===== config.mk =====
export PLATFORM = asap7
export DESIGN_NAME = hazard_unit_flat
export DESIGN_NICKNAME = d
export VERILOG_FILES = /design/src/rtl/hazard_unit_if.sv /design/src/rtl/hazard_unit.sv /design/src/flat_wrapper.sv
export SDC_FILE = /design/constraint.sdc
export NUM_CORES = 1
export LEC_CHECK = 0
export BUFFER_PORTS_ARGS = -buffer_cell BUFx2_ASAP7_75t_R
export CAP_MARGIN = 20
export CELL_PAD_IN_SITES_DETAIL_PLACEMENT = 0
export CELL_PAD_IN_SITES_GLOBAL_PLACEMENT = 1
export CORE_UTILIZATION = 39
export CORNER = BC
export CTS_CLUSTER_DIAMETER = 10
export DETAILED_ROUTE_END_ITERATION = 10
export PLACE_DENSITY_LB_ADDON = 0.1
export SETUP_SLACK_MARGIN = 10.0
export SLEW_MARGIN = 15
export SYNTH_ARGS = -nofsm -noshare
export SYNTH_HDL_FRONTEND = slang
export SYNTH_SLANG_ARGS = --single-unit

===== constraint.sdc =====
# times in ps, capacitances in fF
create_clock -name clk -period 240 [get_ports clk]
set_input_delay 12 -clock clk [delete_from_list [all_inputs] [get_ports clk]]
set_output_delay 12 -clock clk [all_outputs]
set_load 5 [all_outputs]

===== src/rtl/hazard_unit_if.sv =====
`default_nettype none
// ============================================================================
// Module      : hazard_unit_if
// Description : Pipeline-register fields in, stall/flush/forward controls out.
// Revision    : 1.0
// ============================================================================
interface hazard_unit_if #(
    parameter int CNT_W = 32
);
    logic [4:0]       idRs1;
    logic [4:0]       idRs2;
    logic [4:0]       exRs1;
    logic [4:0]       exRs2;
    logic [4:0]       exRd;
    logic             exMemRead;
    logic [4:0]       memRd;
    logic             memRegWrite;
    logic [4:0]       wbRd;
    logic             wbRegWrite;
    logic             branchTaken;
    logic             pcWrite;
    logic             ifidWrite;
    logic             ifidFlush;
    logic             idexFlush;
    logic             exmemFlush;
    logic [1:0]       fwdA;
    logic [1:0]       fwdB;
    logic [CNT_W-1:0] stallCnt;
    logic [CNT_W-1:0] flushCnt;

    modport master (
        output idRs1, idRs2, exRs1, exRs2, exRd, exMemRead,
               memRd, memRegWrite, wbRd, wbRegWrite, branchTaken,
        input  pcWrite, ifidWrite, ifidFlush, idexFlush, exmemFlush,
               fwdA, fwdB, stallCnt, flushCnt
    );

    modport slave (
        input  idRs1, idRs2, exRs1, exRs2, exRd, exMemRead,
               memRd, memRegWrite, wbRd, wbRegWrite, branchTaken,
        output pcWrite, ifidWrite, ifidFlush, idexFlush, exmemFlush,
               fwdA, fwdB, stallCnt, flushCnt
    );
endinterface
`default_nettype wire


===== src/rtl/hazard_unit.sv =====
`default_nettype none
// ============================================================================
// Module      : hazard_unit
// Description : Load-use stall, branch flush, operand forwarding, event counts.
// Revision    : 1.0
// ============================================================================
module hazard_unit #(
    parameter int FLUSH_CYCLES = 1,
    parameter int CNT_W        = 32
) (
    input  wire logic   clk,
    input  wire logic   reset,
    hazard_unit_if.slave bus
);
    localparam int               c_MASK_W    = $clog2(FLUSH_CYCLES + 1);
    localparam logic [c_MASK_W-1:0] c_MASK_LOAD = c_MASK_W'(FLUSH_CYCLES);
    localparam logic [c_MASK_W-1:0] c_MASK_ONE  = c_MASK_W'(1);
    localparam logic [CNT_W-1:0] c_CNT_MAX   = '1;

    typedef enum logic [0:0] {
        ST_RUN  = 1'b0,
        ST_MASK = 1'b1
    } state_t;

    state_t              r_state;
    logic [c_MASK_W-1:0] r_mask_cnt;
    logic [CNT_W-1:0]    r_stall_cnt;
    logic [CNT_W-1:0]    r_flush_cnt;

    logic w_load_use;
    logic w_stall;

    // MEM stage has priority over WB since it holds the younger result.
    function automatic logic [1:0] f_fwd(input logic [4:0] rs,
                                         input logic mem_we, input logic [4:0] mem_rd,
                                         input logic wb_we,  input logic [4:0] wb_rd);
        logic [1:0] sel;
        sel = 2'b00;
        if (mem_we && (mem_rd != 5'd0) && (mem_rd == rs))
            sel = 2'b10;
        else if (wb_we && (wb_rd != 5'd0) && (wb_rd == rs))
            sel = 2'b01;
        return sel;
    endfunction

    assign w_load_use = bus.exMemRead && (bus.exRd != 5'd0) &&
                        ((bus.exRd == bus.idRs1) || (bus.exRd == bus.idRs2));
    assign w_stall    = w_load_use && (r_state == ST_RUN) && !bus.branchTaken;

    always_comb begin
        bus.pcWrite    = 1'b1;
        bus.ifidWrite  = 1'b1;
        bus.ifidFlush  = 1'b0;
        bus.idexFlush  = 1'b0;
        bus.exmemFlush = 1'b0;
        bus.fwdA       = f_fwd(bus.exRs1, bus.memRegWrite, bus.memRd, bus.wbRegWrite, bus.wbRd);
        bus.fwdB       = f_fwd(bus.exRs2, bus.memRegWrite, bus.memRd, bus.wbRegWrite, bus.wbRd);
        if (reset) begin
            bus.pcWrite    = 1'b0;
            bus.ifidWrite  = 1'b0;
            bus.ifidFlush  = 1'b1;
            bus.idexFlush  = 1'b1;
            bus.exmemFlush = 1'b1;
            bus.fwdA       = 2'b00;
            bus.fwdB       = 2'b00;
        end else if (bus.branchTaken) begin
            bus.ifidFlush  = 1'b1;
            bus.idexFlush  = 1'b1;
            bus.exmemFlush = 1'b1;
        end else if (w_stall) begin
            bus.pcWrite    = 1'b0;
            bus.ifidWrite  = 1'b0;
            bus.idexFlush  = 1'b1;
        end
    end

    always_ff @(posedge clk or posedge reset) begin
        if (reset) begin
            r_state     <= ST_RUN;
            r_mask_cnt  <= '0;
            r_stall_cnt <= '0;
            r_flush_cnt <= '0;
        end else begin
            if (bus.branchTaken) begin
                r_state    <= ST_MASK;
                r_mask_cnt <= c_MASK_LOAD;
                if (r_flush_cnt != c_CNT_MAX)
                    r_flush_cnt <= r_flush_cnt + 1'b1;
            end else if (r_state == ST_MASK) begin
                if (r_mask_cnt <= c_MASK_ONE) begin
                    r_state    <= ST_RUN;
                    r_mask_cnt <= '0;
                end else begin
                    r_mask_cnt <= r_mask_cnt - 1'b1;
                end
            end
            if (w_stall && (r_stall_cnt != c_CNT_MAX))
                r_stall_cnt <= r_stall_cnt + 1'b1;
        end
    end

    assign bus.stallCnt = r_stall_cnt;
    assign bus.flushCnt = r_flush_cnt;
endmodule
`default_nettype wire


===== src/flat_wrapper.sv =====
// flat-port wrapper written by rule: the top's interface ports become plain ports
module hazard_unit_flat 
#(
    parameter int FLUSH_CYCLES = 1,
    parameter int CNT_W        = 32
)
  (clk, reset, bus_idRs1, bus_idRs2, bus_exRs1, bus_exRs2, bus_exRd, bus_exMemRead, bus_memRd, bus_memRegWrite, bus_wbRd, bus_wbRegWrite, bus_branchTaken, bus_pcWrite, bus_ifidWrite, bus_ifidFlush, bus_idexFlush, bus_exmemFlush, bus_fwdA, bus_fwdB, bus_stallCnt, bus_flushCnt);
  hazard_unit_if #(.CNT_W(CNT_W)) bus_i ();
  input  wire logic clk;
  input  wire logic reset;
  input wire logic [$bits(bus_i.idRs1)-1:0] bus_idRs1;
  input wire logic [$bits(bus_i.idRs2)-1:0] bus_idRs2;
  input wire logic [$bits(bus_i.exRs1)-1:0] bus_exRs1;
  input wire logic [$bits(bus_i.exRs2)-1:0] bus_exRs2;
  input wire logic [$bits(bus_i.exRd)-1:0] bus_exRd;
  input wire logic [$bits(bus_i.exMemRead)-1:0] bus_exMemRead;
  input wire logic [$bits(bus_i.memRd)-1:0] bus_memRd;
  input wire logic [$bits(bus_i.memRegWrite)-1:0] bus_memRegWrite;
  input wire logic [$bits(bus_i.wbRd)-1:0] bus_wbRd;
  input wire logic [$bits(bus_i.wbRegWrite)-1:0] bus_wbRegWrite;
  input wire logic [$bits(bus_i.branchTaken)-1:0] bus_branchTaken;
  output wire logic [$bits(bus_i.pcWrite)-1:0] bus_pcWrite;
  output wire logic [$bits(bus_i.ifidWrite)-1:0] bus_ifidWrite;
  output wire logic [$bits(bus_i.ifidFlush)-1:0] bus_ifidFlush;
  output wire logic [$bits(bus_i.idexFlush)-1:0] bus_idexFlush;
  output wire logic [$bits(bus_i.exmemFlush)-1:0] bus_exmemFlush;
  output wire logic [$bits(bus_i.fwdA)-1:0] bus_fwdA;
  output wire logic [$bits(bus_i.fwdB)-1:0] bus_fwdB;
  output wire logic [$bits(bus_i.stallCnt)-1:0] bus_stallCnt;
  output wire logic [$bits(bus_i.flushCnt)-1:0] bus_flushCnt;
  assign bus_i.idRs1 = bus_idRs1;
  assign bus_i.idRs2 = bus_idRs2;
  assign bus_i.exRs1 = bus_exRs1;
  assign bus_i.exRs2 = bus_exRs2;
  assign bus_i.exRd = bus_exRd;
  assign bus_i.exMemRead = bus_exMemRead;
  assign bus_i.memRd = bus_memRd;
  assign bus_i.memRegWrite = bus_memRegWrite;
  assign bus_i.wbRd = bus_wbRd;
  assign bus_i.wbRegWrite = bus_wbRegWrite;
  assign bus_i.branchTaken = bus_branchTaken;
  assign bus_pcWrite = bus_i.pcWrite;
  assign bus_ifidWrite = bus_i.ifidWrite;
  assign bus_ifidFlush = bus_i.ifidFlush;
  assign bus_idexFlush = bus_i.idexFlush;
  assign bus_exmemFlush = bus_i.exmemFlush;
  assign bus_fwdA = bus_i.fwdA;
  assign bus_fwdB = bus_i.fwdB;
  assign bus_stallCnt = bus_i.stallCnt;
  assign bus_flushCnt = bus_i.flushCnt;
  hazard_unit #(.FLUSH_CYCLES(FLUSH_CYCLES), .CNT_W(CNT_W)) u_core (.clk(clk), .reset(reset), .bus(bus_i));
endmodule

==> flow_summary.toml, run 1 <==
[global_route]
grt_usage = 0.0753
grt_max_degree = 66
grt.overflow.total = 0
grt_pass1_vias = 4130
grt_first_pass_wirelength_um = 1910

[min_path]
hp-class = "input port to flop"

[worst_setup_path]
cp_max_fo = 13
critPathBufInv = 1
regToRegSetupSlack_ps = 16
worstReg2RegStart = "u_core.bus.stallCnt[3]$_DFFE_PP0P_"
crit_family = "simple AND/OR/NAND/NOR gates"
r2r-end = "u_core.bus.stallCnt[20]$_DFFE_PP0P_"
path_class = "flop to flop"
end_kind = "flop"
worst-r2r-cell-count = 6
slowest_delay_ps = 48
endpoint = "u_core.bus.stallCnt[20]$_DFFE_PP0P_"
path_cells = "OR5x2 > NOR2x1 > AND4x2 > BUFx6f > OR5x1 > XNOR2x2"
crit_start = "u_core.bus.stallCnt[3]$_DFFE_PP0P_"
required_ps = 274
cp.depth = 6
worstPathArrival_ps = 257
cp_slowest_cell = "OR5x2"
worst_setup_path_start_kind = "flop"

[clocking]
cts_tree = "built"
h-tree-depth = 3
clk_path_buf_depth = 2
cts_inserted_buffers = 9
clockRootBuffer = "BUFx4"
clk_pin_slew_ps = 16
cts_setup_buffers = 0
clock_sinks = 65
clock_latency_ps = 47

[synth]
synth_area_leader_cell = "DFFASRHQNx1"
synthTopCellsByArea = "DFFASRHQNx1 42%, XNOR2x2 15%, OR3x1 6.3%, OR4x1 6.3%, XOR2x2 5.5%"
avgSynthCellArea_um2 = 0.150
async_flop_share = 1.00
syn_inst = 387
syn_area_um2 = 58.1
yosysUniqueCellTypes = 29
ys_seq_area_frac = 0.424
synth.most_common_cell = "INVx1"
ys_seq_elements = 65
dominantRegCellSynth = "DFFASRHQNx1"
synth_top_area_frac = 0.424
synth_common_cells = "67 x INVx1, 65 x DFFASRHQNx1, 54 x XNOR2x2, 42 x OR3x1, 36 x OR4x1"
ys_warn_count = 1

[sta]
slew_headroom = 0.495
fin_crit_ps = 224
setup_tns_ps = 0
fmax_mhz = 4470
post-route-period-util = 0.932
fin_skew_ps = 2.81
setup_viol = 0
rsz0062_at_grt = "no"
worst_slack_ps = 16.3
slew_viol_final = 0
tightest_slew_ps = 162
finalHoldViolCount = 0

[run_status]
outcome = "finished, final reports clean"

[layout]
nFillCells = 826
nets = 622
syn2layout_area_growth_pct = 27.8
final_core_util = 0.515
num_antenna_cells = 0
final_layout_size_suffix_gt1_frac = 0.423
fin_cells = 674

[detailed_routing]
m2Wirelength_um = 450
viasPerCell = 6.26
drc = 0
wirelength_um = 1220
m3_length_um = 572
wl_per_cell_um = 1.80
route.m4.wl_um = 95
drt_pass1_iterations = 2
ant_nets = 0
drt_iter0_markers = 83
vias = 4218

[place]
dp_worst_setup_slack_ps = 14.1
port_buffers = 113
dp_hpwl_um = 958
gp_congestion = 0.563
dp_cells = 655

[die]
core_um2 = 144
fp-row-count = 44
die_h_um = 14.2
io_pins = 114
initial_core_util = 0.403
die-area_um2 = 202
die_w_um = 14.2

[power_and_ir_drop]
p_per_area_nw_per_um2 = 14500
p_int_uw = 700
p_comb_frac = 0.336
p_sw_uw = 376
power_frac_seq = 0.367
switching_share = 0.349
clock_power_share = 0.297
leakage_uw = 0.0417
ir_drop_uv = 4310

[flow_run]
cap_violations = 0
-- layout by cell type, fill, tap and decap left out, types with 2 or more instances in the layout --
cell,n
BUFx2,119
XNOR2x2,54
XNOR2x1,8
BUFx4,9
XOR2x2,20
NOR3x1,9
AND2x2,8
OR2x2,8
OR3x2,3
OR4x1,36
NOR2x1,8
AND3x1,4
BUFx6f,3
INVx1,66
OR3x1,42
AND4x1,7
TIEHIx1,65
OA21x2,2
AOI21x1,3
BUFx3,12
AO21x1,4
NAND2x1,4
OAI21x1,3
BUFx8,2
DFFASRHQNx1,65
OR5x1,13
-- through the flow --
step	power (µW)	hold slack (ps)	area [µm²]
3_5_place_dp	764	20.3	72.3
6_report	1080	7.48	74.3
4_1_cts	1080	6.86	74.3
3_3_place_gp	761	20.0	72.3
5_1_grt	1110	5.91	74.3
2_1_floorplan	655	2.03	60.9
-- repair_timing --
action	CTS	global route
endpoints found under the hold margin	3	0
gates resized for setup	0	1
endpoints found under the setup margin	0	7
hold buffers	3	0
-- cell type report --
cell class	count	area (µm²)	share of cell area
clock buffer	15	1.72	0.0232
multi-input combinational	242	29.6	0.398
clock inverter	1	0.0875	0.00118
timing repair buffer	131	9.94	0.134
inverter	67	2.95	0.0396
tap	88	2.57	0.0345
tie	65	2.84	0.0383
sequential	65	24.6	0.332
-- worst min path at each step --
stage / startpoint / to / slack (ps) / cells after the start
after floorplan: bus_branchTaken / u_core.r_state$_DFF_PP0_ / 2 / 0
after global placement: bus_branchTaken / u_core.r_state$_DFF_PP0_ / 20 / 1
after detailed placement: bus_branchTaken / u_core.r_state$_DFF_PP0_ / 20 / 1
after CTS: bus_branchTaken / u_core.r_state$_DFF_PP0_ / 7 / 4
after global routing: bus_branchTaken / u_core.r_state$_DFF_PP0_ / 6 / 4
final: bus_branchTaken / u_core.r_state$_DFF_PP0_ / 7 / 4
-- power by group through the flow --
stage / clock, µW / combinational [µW] / sequential [µW]
floorplan: 0 / 248 / 407
global placement: 0 / 360 / 401
detailed placement: 0 / 363 / 401
CTS: 325 / 364 / 394
global route: 339 / 377 / 397
finish: 319 / 362 / 394
-- flip-flops by register name, indices dropped and copies added (netlist names) --
register and cells:
u_core.bus.flushCnt 32, u_core.bus.stallCnt 32, u_core.r_state 1
-- per-layer routing --
layer  share of wire  global-route usage
M2              0.37               0.158
M3              0.47               0.147
M4             0.078              0.0249
M5             0.080              0.0397
M6                 0                   0
M7                 0                   0
-- cell families after synthesis --
logic type,share of synthesized area
and+or+nand+nor,0.250
xor gates and xnor gates,0.228
buffers and inverters,0.0672
DFF,0.424
AOI/OAI and AO/OA,0.0301
other,0.000752
-- tightest hold or removal path: cells and delay by family --
kind / cells / cell delay (ps)
buf+inv: 4 / 54
No activity file was read; power rests on OpenSTA's default activity.
==> run 2: changes to the inputs <==
- CORE_UTILIZATION: 39 -> 45
- SLEW_MARGIN: 15 -> 20
- clock period: 240 -> 280 ps (I/O delays scaled with it)
==> run 2 against run 1 <==
Final cell count down 2.4%; clock power down 23%; sequential power down 11%; die area down 12%; flip-flop and latch count unchanged; critical path type is now flop to primary output; critical endpoint is now bus_ifidWrite; wire length down 2.1%.
==> flow_summary.toml, run 2 (synthesis results as in run 1) <==
[power_and_ir_drop]
leakage_uw = 0.0400
ir_drop_uv = 4780
p_total_uw = 880
p_per_area_nw_per_um2 = 12100

[detailed_routing]
drc = 0
wirelength_um = 1190
drt_pass1_iterations = 4
wl_per_cell_um = 1.81
drt_iter0_markers = 75
viasPerCell = 6.36
ant_nets = 0
vias = 4186

[sta]
setup_tns_ps = 0
slew_viol_final = 0
rsz0062_at_grt = "no"
fin_skew_ps = 3.72
post-route-period-util = 0.882
tightest_slew_ps = 176
setup_viol = 0
fin_crit_ps = 247
slew_headroom = 0.449
finalHoldViolCount = 0
fmax_mhz = 4050

[flow_run]
cap_violations = 0

[global_route]
grt_pass1_vias = 4028
grt_max_degree = 67
grt_first_pass_wirelength_um = 1900
grt_usage = 0.0826
grt.overflow.total = 0

[clocking]
cts_tree = "built"
clock_sinks = 65
cts_resized = 0
h-tree-depth = 3
clk_pin_slew_ps = 17
clock_latency_ps = 47
cts_inserted_buffers = 9
clockRootBuffer = "BUFx4"
clk_path_buf_depth = 2

[layout]
register_area_um2 = 24.6
layout_commonest_cell = "BUFx2"
final_core_util = 0.583
fin_cells = 658
nets = 612
nFillCells = 719
num_antenna_cells = 0
final_layout_size_suffix_gt1_frac = 0.411
multi_input_area_um2 = 29.5
most-common-layout-cells = "116 x BUFx2, 66 x INVx1, 65 x DFFASRHQNx1, 65 x TIEHIx1, 54 x XNOR2x2"
syn2layout_area_growth_pct = 25.3

[worst_setup_path]
end_kind = "primary output"
cp_max_fo = 12
worstPathArrival_ps = 233
path_class = "flop to primary output"
worst-r2r-cell-count = 5
regToRegSetupSlack_ps = 40
r2r-end = "u_core.bus.flushCnt[23]$_DFFE_PP0P_"
worst_setup_path_start_kind = "flop"
worstReg2RegStart = "u_core.bus.flushCnt[1]$_DFFE_PP0P_"
required_ps = 266

[die]
die-area_um2 = 179
io_pins = 114
fp-row-count = 41
initial_core_util = 0.465
die_w_um = 13.4
core_um2 = 125
die_h_um = 13.4

[run_status]
outcome = "finished, final reports clean"

[place]
port_buffers = 113
dp_hpwl_um = 941
gp_congestion = 0.521
dp_cells = 639

[min_path]
hp-class = "input port to flop"
hold_path_startpoint = "bus_branchTaken"
min_path_cells = 4
hold-path-endpoint = "u_core.r_state$_DFF_PP0_"
-- run 2: changes by cell type in the layout (fill, tap and decap cells not counted), sizes merged --
cell  before  now
BUF      146  131
INV       68   73
-- run 2: how the worst max path moves through the flow --
stage	endpoint	depth (start not counted)	start
5_1_grt	bus_ifidWrite	6	u_core.r_state$_DFF_PP0_
4_1_cts	bus_ifidWrite	6	u_core.r_state$_DFF_PP0_
3_5_place_dp	u_core.bus.flushCnt[23]$_DFFE_PP0P_	5	u_core.bus.flushCnt[1]$_DFFE_PP0P_
6_report	bus_ifidWrite	6	u_core.r_state$_DFF_PP0_
2_1_floorplan	bus_fwdA[0]	4	reset
3_3_place_gp	u_core.bus.flushCnt[23]$_DFFE_PP0P_	5	u_core.bus.flushCnt[1]$_DFFE_PP0P_
-- run 2: layout make-up --
cell class	instances	area share
inverters	67	0.0404
flip-flops and latches	65	0.338
tie cells	65	0.0390
clock inverters	6	0.00681
multi-input cells	242	0.406
clock buffers	10	0.0150
well taps	82	0.0328
repair buffers	121	0.122
-- run 2: what timing repair did --
item,CTS,global route
hold buffers,3,0
endpoints found under the hold margin,3,0
setup buffers,0,0
setup endpoints to repair,0,0
-- run 2: through the flow --
stage / setup WS [ps] / instance area [µm²] / hold WS, ps
after global placement: 46.7 / 71.0 / 20.9
after detailed placement: 46.9 / 71.0 / 21.1
after floorplan: 10.9 / 60.9 / 4.03
final: 33.1 / 72.8 / 8.09
after CTS: 32.5 / 72.8 / 7.58
after global routing: 23.3 / 72.8 / 6.71
-- run 2: power by group --
| group | total, µW | internal [µW] | switching, µW |
|---|---|---|---|
| clock network | 246 | 105 | 141 |
| logic | 285 | 133 | 152 |
| registers | 349 | 307 | 41.6 |
-- run 2: critical path, cell delays in order (launching register included) --
cell and delay, ps:
DFFASRHQNx1 41, AND2x2 19, NAND3x1 12, AO21x1 40, BUFx3 30, AND2x2 19, BUFx2 20
-- run 2: per-layer routing --
layer / wire length (µm) / up-vias / GRT usage / part of all wire
M1: - / 1581 / - / -
M2: 440 / 2255 / 0.178 / 0.37
M3: 563 / 272 / 0.159 / 0.47
M4: 123 / 78 / 0.0403 / 0.10
M5: 62 / 0 / 0.0318 / 0.052
M6: 0 / 0 / 0 / 0
M7: 0 / - / 0 / 0
